The PDK used here is ASAP7 with modified .lib files: the timing, capacitance and power values were changed, while the .lef, .gds and wire RC files are unchanged. All results below are for the modified .lib, and differ from what the original PDK gives.

--- src/rtl/uart_pkg.sv ---
// uart_pkg: shared UART constants (parity modes, oversample/sample ticks) and rx FSM state type
package uart_pkg;
  localparam int PAR_NONE = 0;
  localparam int PAR_EVEN = 1;
  localparam int PAR_ODD = 2;
  localparam int OVERSAMPLE = 16;
  localparam logic [3:0] SAMPLE_A = 4'd7;
  localparam logic [3:0] SAMPLE_B = 4'd8;
  localparam logic [3:0] SAMPLE_C = 4'd9;
  localparam logic [3:0] OS_LAST = 4'(OVERSAMPLE - 1);
  typedef enum logic [2:0] {RX_IDLE, RX_START, RX_DATA, RX_PARITY, RX_STOP, RX_BREAK} rx_state_t;
endpackage

--- src/rtl/uart_baud_tick.sv ---
// uart_baud_tick: free-running 0..CLK_DIV-1 counter; ports clk, reset (async), restart (sync, to 0), tick (1-clk pulse at wrap)
module uart_baud_tick #(
  parameter int CLK_DIV = 326
) (
  input  logic clk,
  input  logic reset,
  input  logic restart,
  output logic tick
);
  localparam int CW = $clog2(CLK_DIV);
  logic [CW-1:0] cnt;
  assign tick = cnt == CW'(CLK_DIV - 1);
  always_ff @(posedge clk or posedge reset)
    if (reset) cnt <= '0;
    else cnt <= (restart || tick) ? '0 : cnt + 1'b1;
endmodule

--- src/rtl/uart_rx_core.sv ---
// uart_rx_core: oversampling UART receiver; ports clk, reset (async), rx_in, data_out/data_valid/data_ready handshake, parity_err, frame_err, overrun, busy
module uart_rx_core import uart_pkg::*; #(
  parameter int CLK_DIV = 326,
  parameter int DATA_BITS = 8,
  parameter int PARITY = 0,
  parameter int STOP_BITS = 1
) (
  input  logic                 clk,
  input  logic                 reset,
  input  logic                 rx_in,
  output logic [DATA_BITS-1:0] data_out,
  output logic                 data_valid,
  input  logic                 data_ready,
  output logic                 parity_err,
  output logic                 frame_err,
  output logic                 overrun,
  output logic                 busy
);
  rx_state_t state, state_n;
  logic rx_meta, rxs, rxs_d, fall, tick, restart, samp, bit_end, maj, last_stop, done, accept;
  logic s_a, s_b, stop_cnt, pe_r, fe_r;
  logic [3:0] os_cnt, bit_cnt;
  logic [DATA_BITS-1:0] shreg;
  uart_baud_tick #(.CLK_DIV(CLK_DIV)) u_tick (.clk(clk), .reset(reset), .restart(restart), .tick(tick));
  assign fall = rxs_d & ~rxs;
  assign samp = tick && os_cnt == SAMPLE_C;
  assign bit_end = tick && os_cnt == OS_LAST;
  assign maj = (s_a & s_b) | (s_a & rxs) | (s_b & rxs);
  assign last_stop = (STOP_BITS == 1) || stop_cnt;
  assign done = state == RX_STOP && samp && last_stop;
  assign accept = data_valid & data_ready;
  always_ff @(posedge clk or posedge reset)
    if (reset) {rx_meta, rxs, rxs_d} <= 3'b111;
    else {rx_meta, rxs, rxs_d} <= {rx_in, rx_meta, rxs};
  always_ff @(posedge clk or posedge reset)
    if (reset) state <= RX_IDLE;
    else state <= state_n;
  always_comb begin
    state_n = state;
    case (state)
      RX_IDLE:   state_n = fall ? RX_START : RX_IDLE;
      RX_START:  state_n = (samp && maj) ? RX_IDLE : bit_end ? RX_DATA : RX_START;
      RX_DATA:   state_n = (bit_end && bit_cnt == 4'(DATA_BITS)) ? (PARITY != PAR_NONE ? RX_PARITY : RX_STOP) : RX_DATA;
      RX_PARITY: state_n = bit_end ? RX_STOP : RX_PARITY;
      RX_STOP:   state_n = done ? (rxs ? RX_IDLE : RX_BREAK) : RX_STOP;
      RX_BREAK:  state_n = rxs ? RX_IDLE : RX_BREAK;
      default:   state_n = RX_IDLE;
    endcase
  end
  always_comb begin
    busy = state != RX_IDLE;
    restart = state == RX_IDLE && fall;
  end
  always_ff @(posedge clk or posedge reset)
    if (reset) begin
      os_cnt <= '0;
      bit_cnt <= '0;
      stop_cnt <= 1'b0;
      s_a <= 1'b0;
      s_b <= 1'b0;
      shreg <= '0;
      pe_r <= 1'b0;
      fe_r <= 1'b0;
    end else begin
      if (restart) begin
        os_cnt <= '0;
        bit_cnt <= '0;
        stop_cnt <= 1'b0;
        pe_r <= 1'b0;
        fe_r <= 1'b0;
      end else if (tick) os_cnt <= os_cnt + 1'b1;
      if (tick && os_cnt == SAMPLE_A) s_a <= rxs;
      if (tick && os_cnt == SAMPLE_B) s_b <= rxs;
      if (samp && state == RX_DATA) begin
        shreg <= {maj, shreg[DATA_BITS-1:1]};
        bit_cnt <= bit_cnt + 1'b1;
      end
      if (samp && state == RX_PARITY) pe_r <= (^shreg) ^ maj ^ (PARITY == PAR_ODD);
      if (samp && state == RX_STOP && !maj) fe_r <= 1'b1;
      if (bit_end && state == RX_STOP) stop_cnt <= 1'b1;
    end
  always_ff @(posedge clk or posedge reset)
    if (reset) begin
      data_out <= '0;
      data_valid <= 1'b0;
      parity_err <= 1'b0;
      frame_err <= 1'b0;
      overrun <= 1'b0;
    end else begin
      if (done && (!data_valid || data_ready)) begin
        data_out <= shreg;
        parity_err <= pe_r;
        frame_err <= fe_r | ~maj;
        data_valid <= 1'b1;
      end else if (accept) data_valid <= 1'b0;
      if (done && data_valid && !data_ready) overrun <= 1'b1;
      else if (accept) overrun <= 1'b0;
    end
endmodule
--- config.mk ---
export PLATFORM = asap7
export DESIGN_NAME = uart_rx_core
export DESIGN_NICKNAME = d
export VERILOG_FILES = /design/src/rtl/uart_pkg.sv /design/src/rtl/uart_baud_tick.sv /design/src/rtl/uart_rx_core.sv
export SDC_FILE = /design/constraint.sdc
export NUM_CORES = 1
export LEC_CHECK = 0
export ABC_AREA = 0
export ABC_CLOCK_PERIOD_IN_PS = 1000
export BC_NLDM_LIB_FILES = /design/modified/asap7sc7p5t_AO_RVT_FF_nldm_211120.lib /design/modified/asap7sc7p5t_INVBUF_RVT_FF_nldm_220122.lib /design/modified/asap7sc7p5t_OA_RVT_FF_nldm_211120.lib /design/modified/asap7sc7p5t_SIMPLE_RVT_FF_nldm_211120.lib /design/modified/asap7sc7p5t_SEQ_RVT_FF_nldm_220123.lib
export BUFFER_PORTS_ARGS = -buffer_cell BUFx4_ASAP7_75t_R
export CAP_MARGIN = 20
export CORE_MARGIN = 2
export CORE_UTILIZATION = 50
export CORNER = BC
export CTS_BUF_LIST = BUFx16f_ASAP7_75t_R
export DETAILED_ROUTE_END_ITERATION = 8
export MAX_ROUTING_LAYER = M5
export PLACE_DENSITY = 0.66
export SYNTH_ARGS = -nofsm -noshare
export SYNTH_HDL_FRONTEND = slang
export SYNTH_HIERARCHICAL = 1
export SYNTH_MINIMUM_KEEP_SIZE = 0
export SYNTH_SLANG_ARGS = --single-unit
--- constraint.sdc ---
# times in ps, capacitances in fF
create_clock -name clk -period 1000 [get_ports clk]
set_input_delay 50 -clock clk [delete_from_list [all_inputs] [get_ports clk]]
set_output_delay 50 -clock clk [all_outputs]
set_load 5 [all_outputs]
--- asap7_excerpts/config.mk ---
# Excerpt of asap7/config.mk
# The design's config.mk overrides what is set with ?=.
export DONT_USE_CELLS          = *x1p*_ASAP7* *xp*_ASAP7*
export DONT_USE_CELLS          += SDF* ICG*
export IO_PLACER_H             ?= M4
export IO_PLACER_V             ?= M5
export PLACE_DENSITY ?= 0.60
export MIN_ROUTING_LAYER       ?= M2
export MIN_CLK_ROUTING_LAYER   ?= M4
export MAX_ROUTING_LAYER       ?= M7
--- asap7_excerpts/tech.lef ---
# Excerpt of asap7/lef/asap7_tech_1x_201209.lef
LAYER M1
  TYPE ROUTING ;
  DIRECTION VERTICAL ;
  PITCH 0.036 ;
  WIDTH 0.018 ;
END M1
LAYER M2
  TYPE ROUTING ;
  DIRECTION HORIZONTAL ;
  WIDTH 0.018 ;
  PITCH 0.045 0.036 ;
END M2
LAYER M3
  TYPE ROUTING ;
  DIRECTION VERTICAL ;
  PITCH 0.036 ;
  WIDTH 0.018 ;
END M3
LAYER M4
  TYPE ROUTING ;
  DIRECTION HORIZONTAL ;
  PITCH 0.048 ;
  WIDTH 0.024 ;
END M4
LAYER M5
  TYPE ROUTING ;
  DIRECTION VERTICAL ;
  PITCH 0.048 ;
  WIDTH 0.024 ;
END M5
LAYER M6
  TYPE ROUTING ;
  DIRECTION HORIZONTAL ;
  PITCH 0.064 ;
  WIDTH 0.032 ;
END M6
LAYER M7
  TYPE ROUTING ;
  DIRECTION VERTICAL ;
  PITCH 0.064 ;
  WIDTH 0.032 ;
  TYPE ROUTING ;
  DIRECTION VERTICAL ;
END M7
# Excerpt of asap7/lef/asap7sc7p5t_28_R_1x_220121a.lef
SITE asap7sc7p5t
  CLASS CORE ;
  SIZE 0.054 BY 0.270 ;
END asap7sc7p5t
--- asap7_excerpts/setRC.tcl ---
# Excerpt of asap7/setRC.tcl
# kohm/um and fF/um, for estimates until the routed wires are extracted.
set_layer_rc -layer M2 -resistance 4.62311E-02 -capacitance 1.84542E-01
set_layer_rc -layer M3 -resistance 3.63251E-02 -capacitance 1.53955E-01
set_layer_rc -layer M4 -resistance 2.03083E-02 -capacitance 1.89434E-01
set_layer_rc -layer M5 -resistance 1.93005E-02 -capacitance 1.71593E-01
set_layer_rc -layer M6 -resistance 1.18619E-02 -capacitance 1.76146E-01
set_layer_rc -layer M7 -resistance 1.25311E-02 -capacitance 1.47030E-01
set_wire_rc -signal -resistance 3.23151E-02 -capacitance 1.73323E-01
set_wire_rc -clock -resistance 5.13971E-02 -capacitance 1.44549E-01
--- asap7_excerpts/modified/cells.lib ---
/* modified .lib: these are not the original PDK's values */
/* An excerpt, not the whole library; the values are the modified ones that the flow read. Cells:
   for some kinds of gate, the type with the most total area after synthesis of the first run. It
   also covers part of the worst setup path after layout of the first run. Some of that path's arcs
   have their delay table, with only the index points near the path's slews and loads. Of an arc's
   conditions, only those that set its delay on the path are kept. Further tables are examples, with
   their first few index points only. Units and nominal conditions, the same in each file, are given
   once. Other cells, attributes and tables are omitted. */
/* /design/modified/asap7sc7p5t_AO_RVT_FF_nldm_211120.lib (modified) */
library (asap7sc7p5t_AO_RVT_FF_nldm_211120) {
  delay_model : table_lookup;
  capacitive_load_unit (1,ff);
  leakage_power_unit : "1pW";
  time_unit : "1ps";
  voltage_unit : "1V";
  nom_voltage : 0.77;
  lu_table_template (delay_template_7x7_x1) {
    variable_1 : input_net_transition;
    variable_2 : total_output_net_capacitance;
  }
  cell (AOI211x1_ASAP7_75t_R) {
    area : 0.17496;
    pin (Y) {
      direction : output;
      function : "(!A1 * !B * !C) + (!A2 * !B * !C)";
      timing () {
        related_pin : "B";
        timing_sense : negative_unate;
        timing_type : combinational;
        when : "(!A1 * A2 * !C)";
        cell_rise (delay_template_7x7_x1) {
          index_1 ("40, 80");
          index_2 ("11.52, 23.04");
          values ( \
            "76.9681, 133.86", \
            "89.6316, 146.4" \
          );
        }
      }
    }
    pin (A1) {
      direction : input;
      capacitance : 1.10808;
    }
    pin (A2) {
      direction : input;
      capacitance : 1.20637;
    }
    pin (B) {
      direction : input;
      capacitance : 1.17984;
    }
    pin (C) {
      direction : input;
      capacitance : 1.28221;
    }
  }
  cell (AOI21x1_ASAP7_75t_R) {
    area : 0.11664;
    leakage_power () {
      value : 128.46;
    }
    pin (Y) {
      direction : output;
      function : "(!A1 * !B) + (!A2 * !B)";
    }
    pin (A1) {
      direction : input;
      capacitance : 1.50015;
    }
    pin (A2) {
      direction : input;
      capacitance : 1.31862;
    }
    pin (B) {
      direction : input;
      capacitance : 1.50236;
    }
  }
}
/* /design/modified/asap7sc7p5t_INVBUF_RVT_FF_nldm_220122.lib (modified) */
library (asap7sc7p5t_INVBUF_RVT_FF_nldm_211120) {
  lu_table_template (delay_template_7x7_x1) {
    variable_1 : input_net_transition;
    variable_2 : total_output_net_capacitance;
  }
  cell (BUFx6f_ASAP7_75t_R) {
    area : 0.1458;
    leakage_power () {
      value : 357.474;
    }
    pin (Y) {
      direction : output;
      function : "A";
      timing () {
        related_pin : "A";
        timing_sense : positive_unate;
        timing_type : combinational;
        cell_rise (delay_template_7x7_x1) {
          index_1 ("5, 10, 20");
          index_2 ("2.88, 5.76");
          values ( \
            "20.0115, 23.0522", \
            "22.8318, 25.8571", \
            "27.3698, 30.4302" \
          );
        }
      }
    }
    pin (A) {
      direction : input;
      capacitance : 1.21318;
    }
  }
  cell (INVx1_ASAP7_75t_R) {
    area : 0.04374;
    leakage_power () {
      value : 46.315;
    }
    pin (Y) {
      direction : output;
      function : "!A";
      timing () {
        related_pin : "A";
        timing_sense : negative_unate;
        timing_type : combinational;
        cell_fall (delay_template_7x7_x1) {
          index_1 ("20, 40");
          index_2 ("2.88, 5.76");
          values ( \
            "14.3589, 21.2492", \
            "18.6943, 27.2499" \
          );
        }
      }
    }
    pin (A) {
      direction : input;
      capacitance : 0.60167;
    }
  }
}
/* /design/modified/asap7sc7p5t_OA_RVT_FF_nldm_211120.lib (modified) */
library (asap7sc7p5t_OA_RVT_FF_nldm_211120) {
  lu_table_template (delay_template_7x7_x1) {
    variable_1 : input_net_transition;
    variable_2 : total_output_net_capacitance;
  }
  cell (OA21x2_ASAP7_75t_R) {
    area : 0.10206;
    leakage_power () {
      value : 140.888;
    }
    pin (Y) {
      direction : output;
      function : "(A1 * B) + (A2 * B)";
      timing () {
        related_pin : "A1";
        timing_sense : positive_unate;
        timing_type : combinational;
        cell_rise (delay_template_7x7_x1) {
          index_1 ("5, 10, 20");
          index_2 ("1.44, 2.88, 5.76");
          values ( \
            "18.1471, 21.0833, 26.1127", \
            "19.8428, 22.7797, 27.8052", \
            "23.0938, 26.0005, 31.0157" \
          );
        }
      }
    }
    pin (A1) {
      direction : input;
      capacitance : 0.698743;
    }
    pin (A2) {
      direction : input;
      capacitance : 0.732794;
    }
    pin (B) {
      direction : input;
      capacitance : 0.719043;
    }
  }
}
/* /design/modified/asap7sc7p5t_SIMPLE_RVT_FF_nldm_211120.lib (modified) */
library (asap7sc7p5t_SIMPLE_RVT_FF_nldm_250407) {
  lu_table_template (delay_template_7x7) {
    variable_1 : input_net_transition;
    variable_2 : total_output_net_capacitance;
  }
  power_lut_template (power_template_7x7) {
    variable_1 : input_transition_time;
    variable_2 : total_output_net_capacitance;
  }
  cell (AND2x2_ASAP7_75t_R) {
    area : 0.08748;
    cell_leakage_power : 134.343;
    leakage_power () {
      value : 134.343;
    }
    pin (Y) {
      direction : output;
      function : "(A * B)";
      timing () {
        related_pin : "A";
        timing_sense : positive_unate;
        timing_type : combinational;
        cell_rise (delay_template_7x7) {
          index_1 ("10, 20, 40");
          index_2 ("1.44, 2.88, 5.76");
          values ( \
            "26.8979, 31.2113, 38.6493", \
            "29.9015, 34.2378, 41.6978", \
            "34.2215, 38.6434, 46.2358" \
          );
        }
      }
      timing () {
        related_pin : "B";
        timing_sense : positive_unate;
        timing_type : combinational;
        cell_rise (delay_template_7x7) {
          index_1 ("40, 80, 160");
          index_2 ("1.44, 2.88");
          values ( \
            "38.184, 42.5695", \
            "46.0736, 50.5394", \
            "55.5004, 60.3421" \
          );
        }
      }
    }
    pin (A) {
      direction : input;
      capacitance : 0.508974;
    }
    pin (B) {
      direction : input;
      capacitance : 0.51931;
    }
  }
  cell (AND5x1_ASAP7_75t_R) {
    area : 0.11664;
    pin (Y) {
      direction : output;
      function : "(A * B * C * D * E)";
      timing () {
        related_pin : "E";
        timing_sense : positive_unate;
        timing_type : combinational;
        cell_rise (delay_template_7x7) {
          index_1 ("10, 20");
          index_2 ("5.76, 11.52");
          values ( \
            "75.5032, 102.871", \
            "77.244, 104.611" \
          );
        }
      }
    }
    pin (A) {
      direction : input;
      capacitance : 0.509203;
    }
    pin (B) {
      direction : input;
      capacitance : 0.468935;
    }
    pin (C) {
      direction : input;
      capacitance : 0.467663;
    }
    pin (D) {
      direction : input;
      capacitance : 0.467374;
    }
    pin (E) {
      direction : input;
      capacitance : 0.504365;
    }
  }
  cell (MAJx2_ASAP7_75t_R) {
    area : 0.13122;
    cell_leakage_power : 203.87;
    leakage_power () {
      value : 203.87;
    }
    pin (Y) {
      direction : output;
      function : "(A * B) + (A * C) + (B * C)";
      timing () {
        related_pin : "A";
        timing_sense : positive_unate;
        timing_type : combinational;
        cell_rise (delay_template_7x7) {
          index_1 ("5, 10");
          index_2 ("1.44, 2.88, 5.76");
          values ( \
            "28.1329, 32.4855, 39.9314", \
            "30.578, 34.9238, 42.3516" \
          );
        }
      }
    }
    pin (A) {
      direction : input;
      capacitance : 0.752501;
    }
    pin (B) {
      direction : input;
      capacitance : 1.4258;
    }
    pin (C) {
      direction : input;
      capacitance : 1.22785;
    }
  }
  cell (NAND2x1_ASAP7_75t_R) {
    area : 0.08748;
    cell_leakage_power : 147.506;
    leakage_power () {
      value : 147.506;
    }
    pin (Y) {
      direction : output;
      function : "(!A) + (!B)";
      timing () {
        related_pin : "A";
        timing_sense : negative_unate;
        timing_type : combinational;
        cell_rise (delay_template_7x7) {
          index_1 ("5, 10, 20");
          index_2 ("0.72, 1.44");
          values ( \
            "8.37534, 10.5378", \
            "10.1455, 12.3209", \
            "13.2778, 15.8662" \
          );
        }
      }
      internal_power () {
        related_pin : "B";
        rise_power (power_template_7x7) {
          index_1 ("5, 10, 20");
          index_2 ("0.72, 1.44, 2.88");
          values ( \
            "0.300431, 0.328468, 0.354121", \
            "0.274011, 0.298336, 0.326629", \
            "0.26467, 0.279222, 0.298745" \
          );
        }
      }
    }
    pin (A) {
      direction : input;
      capacitance : 1.24083;
    }
    pin (B) {
      direction : input;
      capacitance : 1.24263;
    }
  }
  cell (NOR2x1_ASAP7_75t_R) {
    area : 0.08748;
    cell_leakage_power : 66.5157;
    leakage_power () {
      value : 66.5157;
    }
    pin (Y) {
      direction : output;
      function : "(!A * !B)";
      timing () {
        related_pin : "A";
        timing_sense : negative_unate;
        timing_type : combinational;
        cell_rise (delay_template_7x7) {
          index_1 ("5, 10");
          index_2 ("0.72, 1.44, 2.88");
          values ( \
            "7.13901, 9.12662, 13.0141", \
            "8.42133, 10.4724, 14.3794" \
          );
        }
      }
    }
    pin (A) {
      direction : input;
      capacitance : 0.969602;
    }
    pin (B) {
      direction : input;
      capacitance : 0.982729;
    }
  }
  cell (OR4x1_ASAP7_75t_R) {
    area : 0.10206;
    cell_leakage_power : 126.337;
    leakage_power () {
      value : 126.337;
    }
    pin (Y) {
      direction : output;
      function : "(A) + (B) + (C) + (D)";
      timing () {
        related_pin : "C";
        timing_sense : positive_unate;
        timing_type : combinational;
        cell_fall (delay_template_7x7) {
          index_1 ("10, 20, 40");
          index_2 ("5.76, 11.52");
          values ( \
            "61.694, 82.7349", \
            "64.3261, 85.3663", \
            "69.1341, 90.2231" \
          );
        }
      }
    }
    pin (A) {
      direction : input;
      capacitance : 0.624084;
    }
    pin (B) {
      direction : input;
      capacitance : 0.582963;
    }
    pin (C) {
      direction : input;
      capacitance : 0.581717;
    }
    pin (D) {
      direction : input;
      capacitance : 0.598921;
    }
  }
  cell (TIEHIx1_ASAP7_75t_R) {
    area : 0.04374;
    cell_leakage_power : 1.68645;
    leakage_power () {
      value : 1.68645;
    }
    pin (H) {
      direction : output;
      function : "1";
    }
  }
  cell (XNOR2x2_ASAP7_75t_R) {
    area : 0.16038;
    cell_leakage_power : 175.976;
    leakage_power () {
      value : 175.976;
    }
    pin (Y) {
      direction : output;
      function : "(A * B) + (!A * !B)";
      timing () {
        related_pin : "A";
        timing_sense : non_unate;
        timing_type : combinational;
        cell_rise (delay_template_7x7) {
          index_1 ("5, 10");
          index_2 ("1.44, 2.88");
          values ( \
            "29.0294, 32.2038", \
            "30.647, 33.8289" \
          );
        }
      }
      internal_power () {
        related_pin : "B";
        rise_power (power_template_7x7) {
          index_1 ("5, 10, 20");
          index_2 ("1.44, 2.88");
          values ( \
            "1.70408, 1.73097", \
            "1.6878, 1.71308", \
            "1.67793, 1.70372" \
          );
        }
      }
    }
    pin (A) {
      direction : input;
      capacitance : 1.13635;
    }
    pin (B) {
      direction : input;
      capacitance : 1.06506;
    }
  }
}
/* /design/modified/asap7sc7p5t_SEQ_RVT_FF_nldm_220123.lib (modified) */
library (asap7sc7p5t_SEQ_RVT_FF_nldm_220123) {
  lu_table_template (delay_template_7x7) {
    variable_1 : input_net_transition;
    variable_2 : total_output_net_capacitance;
  }
  power_lut_template (passive_power_template_7x1) {
    variable_1 : input_transition_time;
  }
  cell (DFFASRHQNx1_ASAP7_75t_R) {
    area : 0.37908;
    leakage_power () {
      value : 299.353;
    }
    pin (QN) {
      direction : output;
      function : "IQN";
      timing () {
        related_pin : "CLK";
        timing_sense : non_unate;
        timing_type : rising_edge;
        cell_rise (delay_template_7x7) {
          index_1 ("10, 20, 40");
          index_2 ("1.44, 2.88, 5.76");
          values ( \
            "75.1818, 85.6218, 102.942", \
            "80.0295, 90.4686, 107.794", \
            "87.0583, 97.5002, 114.824" \
          );
        }
      }
    }
    pin (CLK) {
      direction : input;
      capacitance : 0.472963;
      internal_power () {
        when : "(!D * !RESETN * !SETN * !QN)";
        rise_power (passive_power_template_7x1) {
          index_1 ("5, 10");
          values ( \
            "0.26091, 0.257135" \
          );
        }
      }
    }
    pin (D) {
      direction : input;
      capacitance : 0.586023;
    }
    pin (RESETN) {
      direction : input;
      capacitance : 0.754734;
    }
    pin (SETN) {
      direction : input;
      capacitance : 1.09459;
    }
    ff (IQN,IQNN) {
      clear : "!SETN";
      clocked_on : "CLK";
      next_state : "!D";
      preset : "!RESETN";
    }
  }
}
(results with the modified .lib)
======== The excerpt's cells in the synthesized netlist of the first run ========
cells by type
  cell                           number  total area (um^2)
  DFFASRHQNx1                    47      17.817
  NAND2x1                        21      1.837
  XNOR2x2                        9       1.443
  INVx1                          32      1.400
  OA21x2                         13      1.327
  AND2x2                         15      1.312
  AOI21x1                        11      1.283
  OR4x1                          7       0.714
  BUFx6f                         4       0.583
  NOR2x1                         3       0.262
  AND5x1                         2       0.233
  AOI211x1                       1       0.175
  MAJx2                          1       0.131
  TIEHIx1                        2       0.087
  types not in the excerpt (18)  58      5.949
  all cells                      226     34.555

======== Cell delays on the worst setup path of the routed design of the first run ========
Extracted parasitics: loads include the wires, and delays are computed at the effective capacitance, not at the whole load.
start of the path
  path kind ............................... register to register
  clock arrival at the launching flip-flop .. 57.5 ps
arc by arc
  cell         pins     edges       input wire delay (ps)  input transition (ps)  output load (fF)  arc delay (ps)  arrival at the output (ps)
  DFFASRHQNx1  CLK->QN  rise->rise  0.0                    14.7                   3.95              94.2            151.7
  AND2x2       B->Y     rise->rise  0.2                    61.4                   0.69              40.1            192.0
  AND5x1       E->Y     rise->rise  0.1                    13.2                   2.18              59.0            251.1
  AND2x2       A->Y     rise->rise  0.1                    36.6                   2.54              36.7            287.9
  INVx1        A->Y     rise->fall  0.3                    21.1                   3.36              15.6            303.9
  OR4x1        C->Y     fall->fall  0.3                    21.3                   7.84              71.5            375.7
  AOI211x1     B->Y     fall->rise  1.4                    71.3                   20.59             128.0           505.1
  AND3x4       B->Y     rise->rise  1.4                    253.1                  1.70              65.4            571.9
  AOI21x1      B->Y     rise->fall  0.2                    22.7                   0.62              10.6            582.7
at the end point
  data arrival time ....................... 582.8 ps
  data required time ...................... 1046.8 ps
  slack ................................... 464.0 ps

(results with the modified .lib)
==> results of run 1 <==
==> worst min-delay path by stage <==
stage / depth (start not counted) / end / from
4_1_cts: 2 / u_tick/cnt[7] / reset
5_1_grt: 2 / u_tick/cnt[4] / reset
3_3_place_gp: 1 / rxs / rx_meta
3_5_place_dp: 1 / rxs / rx_meta
2_1_floorplan: 1 / u_tick/cnt[0] / reset
6_report: 2 / u_tick/cnt[3] / reset
==> sequential cells by signal, indices dropped and copies added (netlist names) <==
name,flops
rxs,1
frame_err,1
fe_r,1
shreg,8
rx_meta,1
data_valid,1
rxs_d,1
parity_err,1
pe_r,1
data_out,8
s_a,1
u_tick/cnt,9
os_cnt,4
overrun,1
s_b,1
bit_cnt,4
state,3
==> worst register-to-register path, delay by kind of cell (launching register included) <==
family,cells,stage delay [ps]
compound gates,2,140
simple gates,5,275
flops,1,94
buf+inv,1,16
==> power breakdown <==
part | internal, mW | switching, mW
registers | 0.0450 | 0.00814
logic | 0.0133 | 0.0111
clock network | 0.0358 | 0.0248
==> logic make-up after synthesis <==
kind of cell,Yosys count,share of synthesized area [%]
and+or+nand+nor,82,21.7
AOI/OAI and AO/OA,42,13.6
DFF,47,51.6
xor gates and xnor gates,11,5.11
adders and majority gates,1,0.380
buffers and inverters,41,7.34
other,2,0.253
==> per-layer routing <==
metal	vias to the layer above	share of wire, %	GRT usage [%]
M7	-	0	-
M6	0	0	-
M5	0	2.4	0.998
M4	14	6.9	1.60
M3	64	49	8.23
M2	1132	41	9.84
M1	808	-	-
==> stage by stage <==
stage / instance area [µm²] / hold slack, ps / power [mW]
after floorplan: 36.5 / 31.4 / 0.0750
after global placement: 38.8 / 52.2 / 0.0777
after detailed placement: 38.8 / 52.8 / 0.0780
after CTS: 40.6 / 2.15 / 0.139
after global routing: 40.9 / 1.82 / 0.143
final: 40.9 / 2.62 / 0.138
==> cell type report <==
| type | instances | area [µm²] |
|---|---|---|
| clock inverter | 2 | 0.117 |
| multi-input combinational | 136 | 14.1 |
| inverter | 33 | 1.46 |
| clock buffer | 5 | 1.60 |
| tie | 47 | 2.06 |
| tap | 60 | 1.75 |
| timing repair buffer | 18 | 1.97 |
| fill | 371 | 25.6 |
| sequential | 47 | 17.8 |
==> cells in the mapped netlist, drive strengths merged <==
master / n / area share [%]
AND2: 15 / 3.8
AND3: 17 / 4.7
AND4: 1 / 0.30
AND5: 2 / 0.68
AO21: 7 / 1.8
AO32: 1 / 0.34
AOI21: 11 / 3.7
AOI211: 1 / 0.51
BUF: 8 / 3.1
DFFASRHQN: 47 / 52
INV: 33 / 4.2
MAJ: 1 / 0.38
NAND2: 21 / 5.3
NOR2: 3 / 0.76
OA21: 13 / 3.8
OA31: 1 / 0.63
OAI21: 7 / 2.4
OAI22: 1 / 0.42
OR2: 7 / 1.8
OR3: 8 / 2.0
OR4: 7 / 2.1
OR5: 1 / 0.34
TIEHI: 2 / 0.25
XNOR2: 9 / 4.2
XOR2: 2 / 0.93
==> layout by cell type, fill, tap and decap left out, drive strengths merged, types with 2 or more instances in the layout <==
cell type  count
DFFASRHQN     47
TIEHI         47
INV           35
BUF           23
NAND2         21
AND3          17
AND2          15
OA21          13
AOI21         11
XNOR2          9
OR3            8
OR4            7
OR2            7
OAI21          7
AO21           7
NOR2           3
AND5           2
XOR2           2
==> results_dict.tcl, run 1 <==
set metrics [dict create \
    numCtsBuffers 5 \
    crit_fanout 19 \
    p_leak_nw 33.4 \
    path_cells "AND2x2 -> AND5x1 -> AND2x2 -> INVx1 -> OR4x1 -> AOI211x1 -> AND3x4 -> AOI21x1" \
    arrival_ps 583 \
    root_buffer "BUFx16f" \
    viasPerCell 5.80 \
    place_worst_setup_slack_ps 466 \
    cap_violations 0 \
    wl_um 492 \
    reg2reg_depth 8 \
    cts.sinks 47 \
    antenna_left 0 \
    grtUsageTotal_pct 5.51 \
    placed_cells 339 \
    reg2reg_slack_ps 464 \
    synth-seq-cells 47 \
    rsz0062_at_grt "no" \
    wl_m4_um 34 \
    clk_pin_slew_ps 15 \
    max_stage_delay_ps 128 \
    syn_avg_cell_area_um2 0.153 \
    crit_path_end_kind "register" \
    setup.worst_path.end "frame_err" \
    vdd_drop_max_uv 1300 \
    coreArea_um2 66.5 \
    start_util_pct 52.0 \
    post_cts.repair.setup_buffers 0 \
    cp_slowest_cell "AOI211x1" \
    grt_pass1_wl_um 855 \
    antennaDiodeCount 0 \
    num-nets-final 292 \
    m2_length_um 204 \
    worstPathRequired_ps 1047 \
    grt_overflow 0 \
    grt_pass1_vias 1885 \
    layout-drive-gt1-share_pct 26.7 \
    ioPinCount 17 \
    die-area_um2 152 \
    cts_tree "done" \
    drtIter0Drc 53 \
    cts-resized-gates 0 \
    io_buffers 16 \
    crit_start "u_tick/cnt[4]" \
    finalCriticalPeriod_ps 536 \
    finalMaxSlewViolations 0 \
    m3_length_um 240 \
    fmax_mhz 1870 \
    fin_util_pct 61.5 \
    first_pass_iters 3 \
    dp_hpwl_um 368 \
    crit_path_frequent_cell "AND2x2" \
    cp.buffers_inverters 1 \
    avgRoutedWirePerCell_um 1.41 \
    ctsHoldBuffers 1 \
    vias 2018 \
    synthDistinctLibCells 32 \
    rows 30 \
    dieHeight_um 12.3 \
    regToRegEndpoint "frame_err" \
    relSlewSlack_pct 16.8 \
    final.setup.tns_ps 0 \
    area_growth_pct 18.3 \
    instances_no_fill 348 \
    cpLargestDelayFamily "simple AND/OR/NAND/NOR gates" \
    criticalPathCategory "reg2reg" \
    tightest_slew_ps 266 \
    synth_area_um2 34.6 \
    place_congestion 0.588 \
    clk_latency_ps 58 \
    hold_class "in2async" \
    syn-instance-count 226 \
    worst_setup_path_start_kind "register" \
    drcViolationCount 0 \
    synth.yosys.seq_area_share_pct 51.6 \
    setup_viol 0 \
    setup_slack_ps 464 \
    grt_max_degree 39 \
    synth-warning-count 33 \
    post-route-period-util_pct 53.6 \
    clock_skew_ps 4.18 \
    cp.depth 8 \
    r2r_start "u_tick/cnt[4]" \
    final_hold_viol_count 0 \
    htreeDepth 2 \
    status "finished, final reports clean" \
    die_x_um 12.3 \
    clock_path_buffers 2 \
    p_per_area_mw_per_mm2 3380 \
]
Power figures use the tool's default switching activity.
==> run 2, diff against run 1 <==
--- a/config.mk
+++ b/config.mk
@@ -6,7 +6,7 @@
 export NUM_CORES = 1
 export LEC_CHECK = 0
 export ABC_AREA = 0
-export ABC_CLOCK_PERIOD_IN_PS = 1000
+export ABC_CLOCK_PERIOD_IN_PS = 562
 export BC_NLDM_LIB_FILES = /design/modified/asap7sc7p5t_AO_RVT_FF_nldm_211120.lib /design/modified/asap7sc7p5t_INVBUF_RVT_FF_nldm_220122.lib /design/modified/asap7sc7p5t_OA_RVT_FF_nldm_211120.lib /design/modified/asap7sc7p5t_SIMPLE_RVT_FF_nldm_211120.lib /design/modified/asap7sc7p5t_SEQ_RVT_FF_nldm_220123.lib
 export BUFFER_PORTS_ARGS = -buffer_cell BUFx4_ASAP7_75t_R
 export CAP_MARGIN = 20
==> constraint.sdc (replaced) <==
# times in ps, capacitances in fF
create_clock -name clk -period 562 [get_ports clk]
set_input_delay 28.1 -clock clk [delete_from_list [all_inputs] [get_ports clk]]
set_output_delay 28.1 -clock clk [all_outputs]
set_load 5 [all_outputs]
(results with the modified .lib)
==> run 2 against run 1 <==
Net effect:
- clock skew decreased by 0.96 ps
- core utilization increased by 1.6 points
- wire length increased by 2.2%
- global-route usage about the same
- sequential share of layout area decreased by 1.1 points
- clock power increased by 120%
- critical path depth increased by 1
- sequential cell count unchanged
==> results_dict.tcl, run 2 (synthesis gave the netlist of run 1 again) <==
set metrics [dict create \
    clock_path_buffers 2 \
    antennaDiodeCount 0 \
    relSlewSlack_pct 71.9 \
    first_pass_iters 2 \
    top_regs "u_tick/cnt: 9 flops, data_out: 8 flops, shreg: 8 flops" \
    vias 2067 \
    dp_hpwl_um 373 \
    post-route-period-util_pct 84.9 \
    die-area_um2 152 \
    criticalPathCategory "reg2reg" \
    ioPinCount 17 \
    rsz0062_at_grt "no" \
    placed_area_um2 38.9 \
    htreeDepth 2 \
    final.setup.tns_ps 0 \
    cp.buffers_inverters 2 \
    worstPathRequired_ps 608 \
    layout_common_cells "DFFASRHQNx1, TIEHIx1, INVx1" \
    die_x_um 12.3 \
    viasPerCell 5.84 \
    cts.sinks 47 \
    root_buffer "BUFx16f" \
    fmax_mhz 2100 \
    p_per_area_mw_per_mm2 6540 \
    dr.max_layer_used "M5" \
    max_stage_delay_ps 95 \
    design_area_um2 41.9 \
    clock_skew_ps 3.22 \
    r2r_start "u_tick/cnt[4]" \
    numCtsBuffers 5 \
    io_buffers 16 \
    setup_viol 0 \
    ctsHoldBuffers 4 \
    cp_slowest_cell "DFFASRHQNx1" \
    cts-resized-gates 0 \
    largest_reg_flops 9 \
    path_cells "AND2x2 -> AND5x1 -> AND2x2 -> INVx1 -> OR4x1 -> AOI211x1 -> BUFx3 -> AND3x4 -> AOI21x1" \
    cts_tree "done" \
    drcViolationCount 0 \
    top_register "u_tick/cnt" \
    clk_latency_ps 58 \
    grtUsageTotal_pct 5.49 \
    p_leak_nw 34.8 \
    crit_fanout 19 \
    drtIter0Drc 61 \
    wl_m4_um 37 \
    status "finished, final reports clean" \
    reg2reg_slack_ps 85 \
    final_hold_viol_count 0 \
    avgRoutedWirePerCell_um 1.42 \
    start_util_pct 52.0 \
    crit_path_frequent_cell "AND2x2" \
    worst_setup_path_start_kind "register" \
    finalCriticalPeriod_ps 477 \
    grt_max_degree 39 \
    tightest_slew_ps 89.8 \
    reg2reg_depth 9 \
    post_cts.repair.setup_buffers 0 \
    grt_pass1_wl_um 861 \
    cap_violations 0 \
    coreArea_um2 66.5 \
    wl_um 503 \
    layout-drive-gt1-share_pct 28.2 \
    rows 30 \
    antenna_left 0 \
    place_congestion 0.574 \
    num-nets-final 297 \
    m3_length_um 238 \
    cpLargestDelayFamily "simple AND/OR/NAND/NOR gates" \
    vdd_drop_max_uv 2510 \
    grt_pass1_vias 1873 \
    arrival_ps 524 \
    regToRegEndpoint "frame_err" \
    m2_length_um 213 \
    grt_overflow 0 \
    crit_path_end_kind "register" \
    hold_class "in2async" \
    finalMaxSlewViolations 0 \
    clk_pin_slew_ps 16 \
    area_growth_pct 21.3 \
    dieHeight_um 12.3 \
]
-- run 2: changes by cell type in the layout (fill, tap and decap cells not counted), sizes merged --
cell | previous run | this run
INV | 35 | 34
BUF | 23 | 30
-- run 2: worst min-delay path: stages --
cell and delay [ps]:
BUFx2 19, BUFx4 33, INVx1 25
-- run 2: where the power goes --
group | internal [mW] | leakage, nW | switching, mW
Combinational | 0.0242 | 23.5 | 0.0198
Sequential | 0.0800 | 8.13 | 0.0146
Clock | 0.0881 | 3.17 | 0.0473
-- run 2: worst max path at each step --
stage,startpoint,slack [ps],end,cells after the start
final,u_tick/cnt[4],85,frame_err,9
after detailed placement,u_tick/cnt[4],88,frame_err,9
after global placement,u_tick/cnt[4],93,frame_err,9
after global routing,u_tick/cnt[4],68,frame_err,9
after floorplan,u_tick/cnt[4],120,data_out[0],10
after CTS,u_tick/cnt[4],84,frame_err,9
-- run 2: metrics by stage --
step	cells	hold WS [ps]	total power, mW	setup WS, ps	util [%]
2_1_floorplan	271	9.51	0.133	120	-
4_1_cts	352	2.99	0.274	83.9	62.4
3_5_place_dp	340	40.5	0.139	88.0	58.5
6_report	354	3.32	0.274	84.7	63.0
3_3_place_gp	340	40.4	0.138	93.2	58.5
5_1_grt	354	3.07	0.282	67.8	63.0
-- run 2: cell type report --
type | instances | area [µm²]
fill | 372 | 24.6
multi-input combinational | 136 | 14.1
tie | 47 | 2.06
clock buffer | 7 | 2.25
tap | 60 | 1.75
timing repair buffer | 23 | 2.42
inverter | 33 | 1.46
sequential | 47 | 17.8
clock inverter | 1 | 0.0583
-- run 2: routing by layer --
| layer | track usage (%) | up-vias |
|---|---|---|
| M4 | 1.53 | 13 |
| M5 | 0.998 | 0 |
| M7 | - | - |
| M1 | - | 819 |
| M2 | 9.68 | 1168 |
| M6 | - | 0 |
| M3 | 8.35 | 67 |
==> run 3, diff against run 2 <==
--- a/config.mk
+++ b/config.mk
@@ -6,7 +6,7 @@
 export NUM_CORES = 1
 export LEC_CHECK = 0
 export ABC_AREA = 0
-export ABC_CLOCK_PERIOD_IN_PS = 562
+export ABC_CLOCK_PERIOD_IN_PS = 440
 export BC_NLDM_LIB_FILES = /design/modified/asap7sc7p5t_AO_RVT_FF_nldm_211120.lib /design/modified/asap7sc7p5t_INVBUF_RVT_FF_nldm_220122.lib /design/modified/asap7sc7p5t_OA_RVT_FF_nldm_211120.lib /design/modified/asap7sc7p5t_SIMPLE_RVT_FF_nldm_211120.lib /design/modified/asap7sc7p5t_SEQ_RVT_FF_nldm_220123.lib
 export BUFFER_PORTS_ARGS = -buffer_cell BUFx4_ASAP7_75t_R
 export CAP_MARGIN = 20
==> constraint.sdc (replaced) <==
# times in ps, capacitances in fF
create_clock -name clk -period 440 [get_ports clk]
set_input_delay 22 -clock clk [delete_from_list [all_inputs] [get_ports clk]]
set_output_delay 22 -clock clk [all_outputs]
set_load 5 [all_outputs]
(results with the modified .lib)
==> run 3 against run 2 <==
Net effect:
- sequential cell count stayed put
- via count up 3.0%
- die area stayed put
- critical endpoint is now data_out[1]
- clock skew is 0.39 ps higher
==> results_dict.tcl, run 3 (synthesis gave the netlist of run 1 again) <==
set metrics [dict create \
    area_growth_pct 20.7 \
    hold_class "in2reg" \
    start_util_pct 52.0 \
    setup_viol 0 \
    grtUsageTotal_pct 5.75 \
    arrival_ps 457 \
    clock_skew_ps 3.61 \
    m3_length_um 263 \
    nFillCells 372 \
    finalMaxSlewViolations 0 \
    vdd_drop_max_uv 3420 \
    avgRoutedWirePerCell_um 1.48 \
    viasPerCell 5.93 \
    largest_reg_flops 9 \
    die_x_um 12.3 \
    regToRegEndpoint "data_out[1]" \
    worstPathRequired_ps 475 \
    first_pass_iters 2 \
    dr.max_layer_used "M5" \
    cp.buffers_inverters 2 \
    root_buffer "BUFx16f" \
    layout_common_cells "DFFASRHQNx1, TIEHIx1, INVx1" \
    status "finished, final reports clean" \
    die-area_um2 152 \
    wl_m4_um 42 \
    crit_start "u_tick/cnt[3]" \
    max_stage_delay_ps 76 \
    criticalPathCategory "reg2reg" \
    rsz0062_at_grt "no" \
    cp.depth 8 \
    cap_violations 0 \
    drtIter0Drc 74 \
    fmax_mhz 2370 \
    crit_path_frequent_cell "AND2x2" \
    coreArea_um2 66.5 \
    place_worst_setup_slack_ps 5.31 \
    wl_um 531 \
    p_per_area_mw_per_mm2 7740 \
    setup.worst_path.end "data_out[1]" \
    final.setup.tns_ps 0 \
    grt_overflow 0 \
    post-route-period-util_pct 96.0 \
    layout-drive-gt1-share_pct 29.8 \
    dp_hpwl_um 394 \
    grt_max_degree 29 \
    crit_fanout 18 \
    cp_slowest_cell "DFFASRHQNx1" \
    r2r_start "u_tick/cnt[3]" \
    dieHeight_um 12.3 \
    finalCriticalPeriod_ps 423 \
    vias 2128 \
    ioPinCount 17 \
    worst_setup_path_start_kind "register" \
    p_leak_nw 34.6 \
    m2_length_um 213 \
    clock_path_buffers 2 \
    final_hold_viol_count 0 \
    crit_path_end_kind "register" \
    cts.sinks 47 \
    antenna_left 0 \
    tightest_slew_ps 115 \
    clk_pin_slew_ps 16 \
    top_regs "u_tick/cnt: 9 flops, data_out: 8 flops, shreg: 8 flops" \
    clk_latency_ps 58 \
    io_buffers 16 \
    reg2reg_slack_ps 17 \
    numCtsBuffers 5 \
    cpLargestDelayFamily "simple AND/OR/NAND/NOR gates" \
    rows 30 \
    reg2reg_depth 8 \
    place_congestion 0.610 \
    top_register "u_tick/cnt" \
    setup_slack_ps 17.5 \
    num-nets-final 303 \
    grt_pass1_vias 1935 \
    grt_pass1_wl_um 887 \
    cts_tree "done" \
    antennaDiodeCount 0 \
    relSlewSlack_pct 63.9 \
    drcViolationCount 0 \
    path_cells "AND2x2 -> AND5x1 -> AND2x2 -> INVx1 -> OR4x2 -> AOI211x1 -> BUFx6f -> OA21x2" \
    htreeDepth 2 \
]
## run 3: changes by cell type in the layout (fill, tap and decap cells not counted), sizes merged
cell | previous run | this run
INV | 34 | 35
BUF | 30 | 34
## run 3: cell type report
class | instances | area (µm²) | area share, %
clock buffers | 5 | 1.60 | 3.85
well taps | 60 | 1.75 | 4.20
clock inverters | 2 | 0.117 | 0.280
repair buffers | 29 | 2.74 | 6.57
multi-input cells | 136 | 14.2 | 34.0
inverters | 33 | 1.46 | 3.50
flip-flops and latches | 47 | 17.8 | 42.7
tie cells | 47 | 2.06 | 4.93
## run 3: how the worst min path moves through the flow
stage / from / end / slack, ps / depth (start not counted)
after global placement: rx_in / rx_meta / 34 / 1
after floorplan: reset / u_tick/cnt[0] / 3 / 1
after CTS: rx_in / rx_meta / 16 / 3
after detailed placement: rx_in / rx_meta / 35 / 1
final: rx_in / rx_meta / 17 / 3
after global routing: rx_in / rx_meta / 16 / 3
## run 3: power by group
group	switching, mW	internal, mW
registers	0.0110	0.102
clock network	0.0565	0.0814
logic	0.0347	0.0367
## run 3: metrics by stage
stage	area (µm²)	hold WS, ps	utilization (%)	std cells	total power [mW]
floorplan	36.5	3.41	-	271	0.170
global placement	39.5	34.4	59.4	346	0.185
detailed placement	39.5	34.8	59.4	346	0.186
CTS	41.7	16.3	62.7	359	0.325
global route	41.7	15.8	62.7	359	0.334
finish	41.7	16.6	62.7	359	0.323
## run 3: routing by layer
layer  vias up  GRT usage, %
M7           -             -
M6           0             -
M5           0          1.29
M4          14          1.45
M3          75          8.69
M2        1209          10.1
M1         830             -
## run 3: tightest hold or removal path, delay by kind of cell
kind	cells	cell delay, ps
buffers and inverters	3	76
## run 3: what timing repair did
item,in CTS,in global routing
endpoints found under the hold margin,22,0
hold buffers,6,0
gates resized for setup,0,2
setup buffers,0,0
endpoints found under the setup margin,0,4
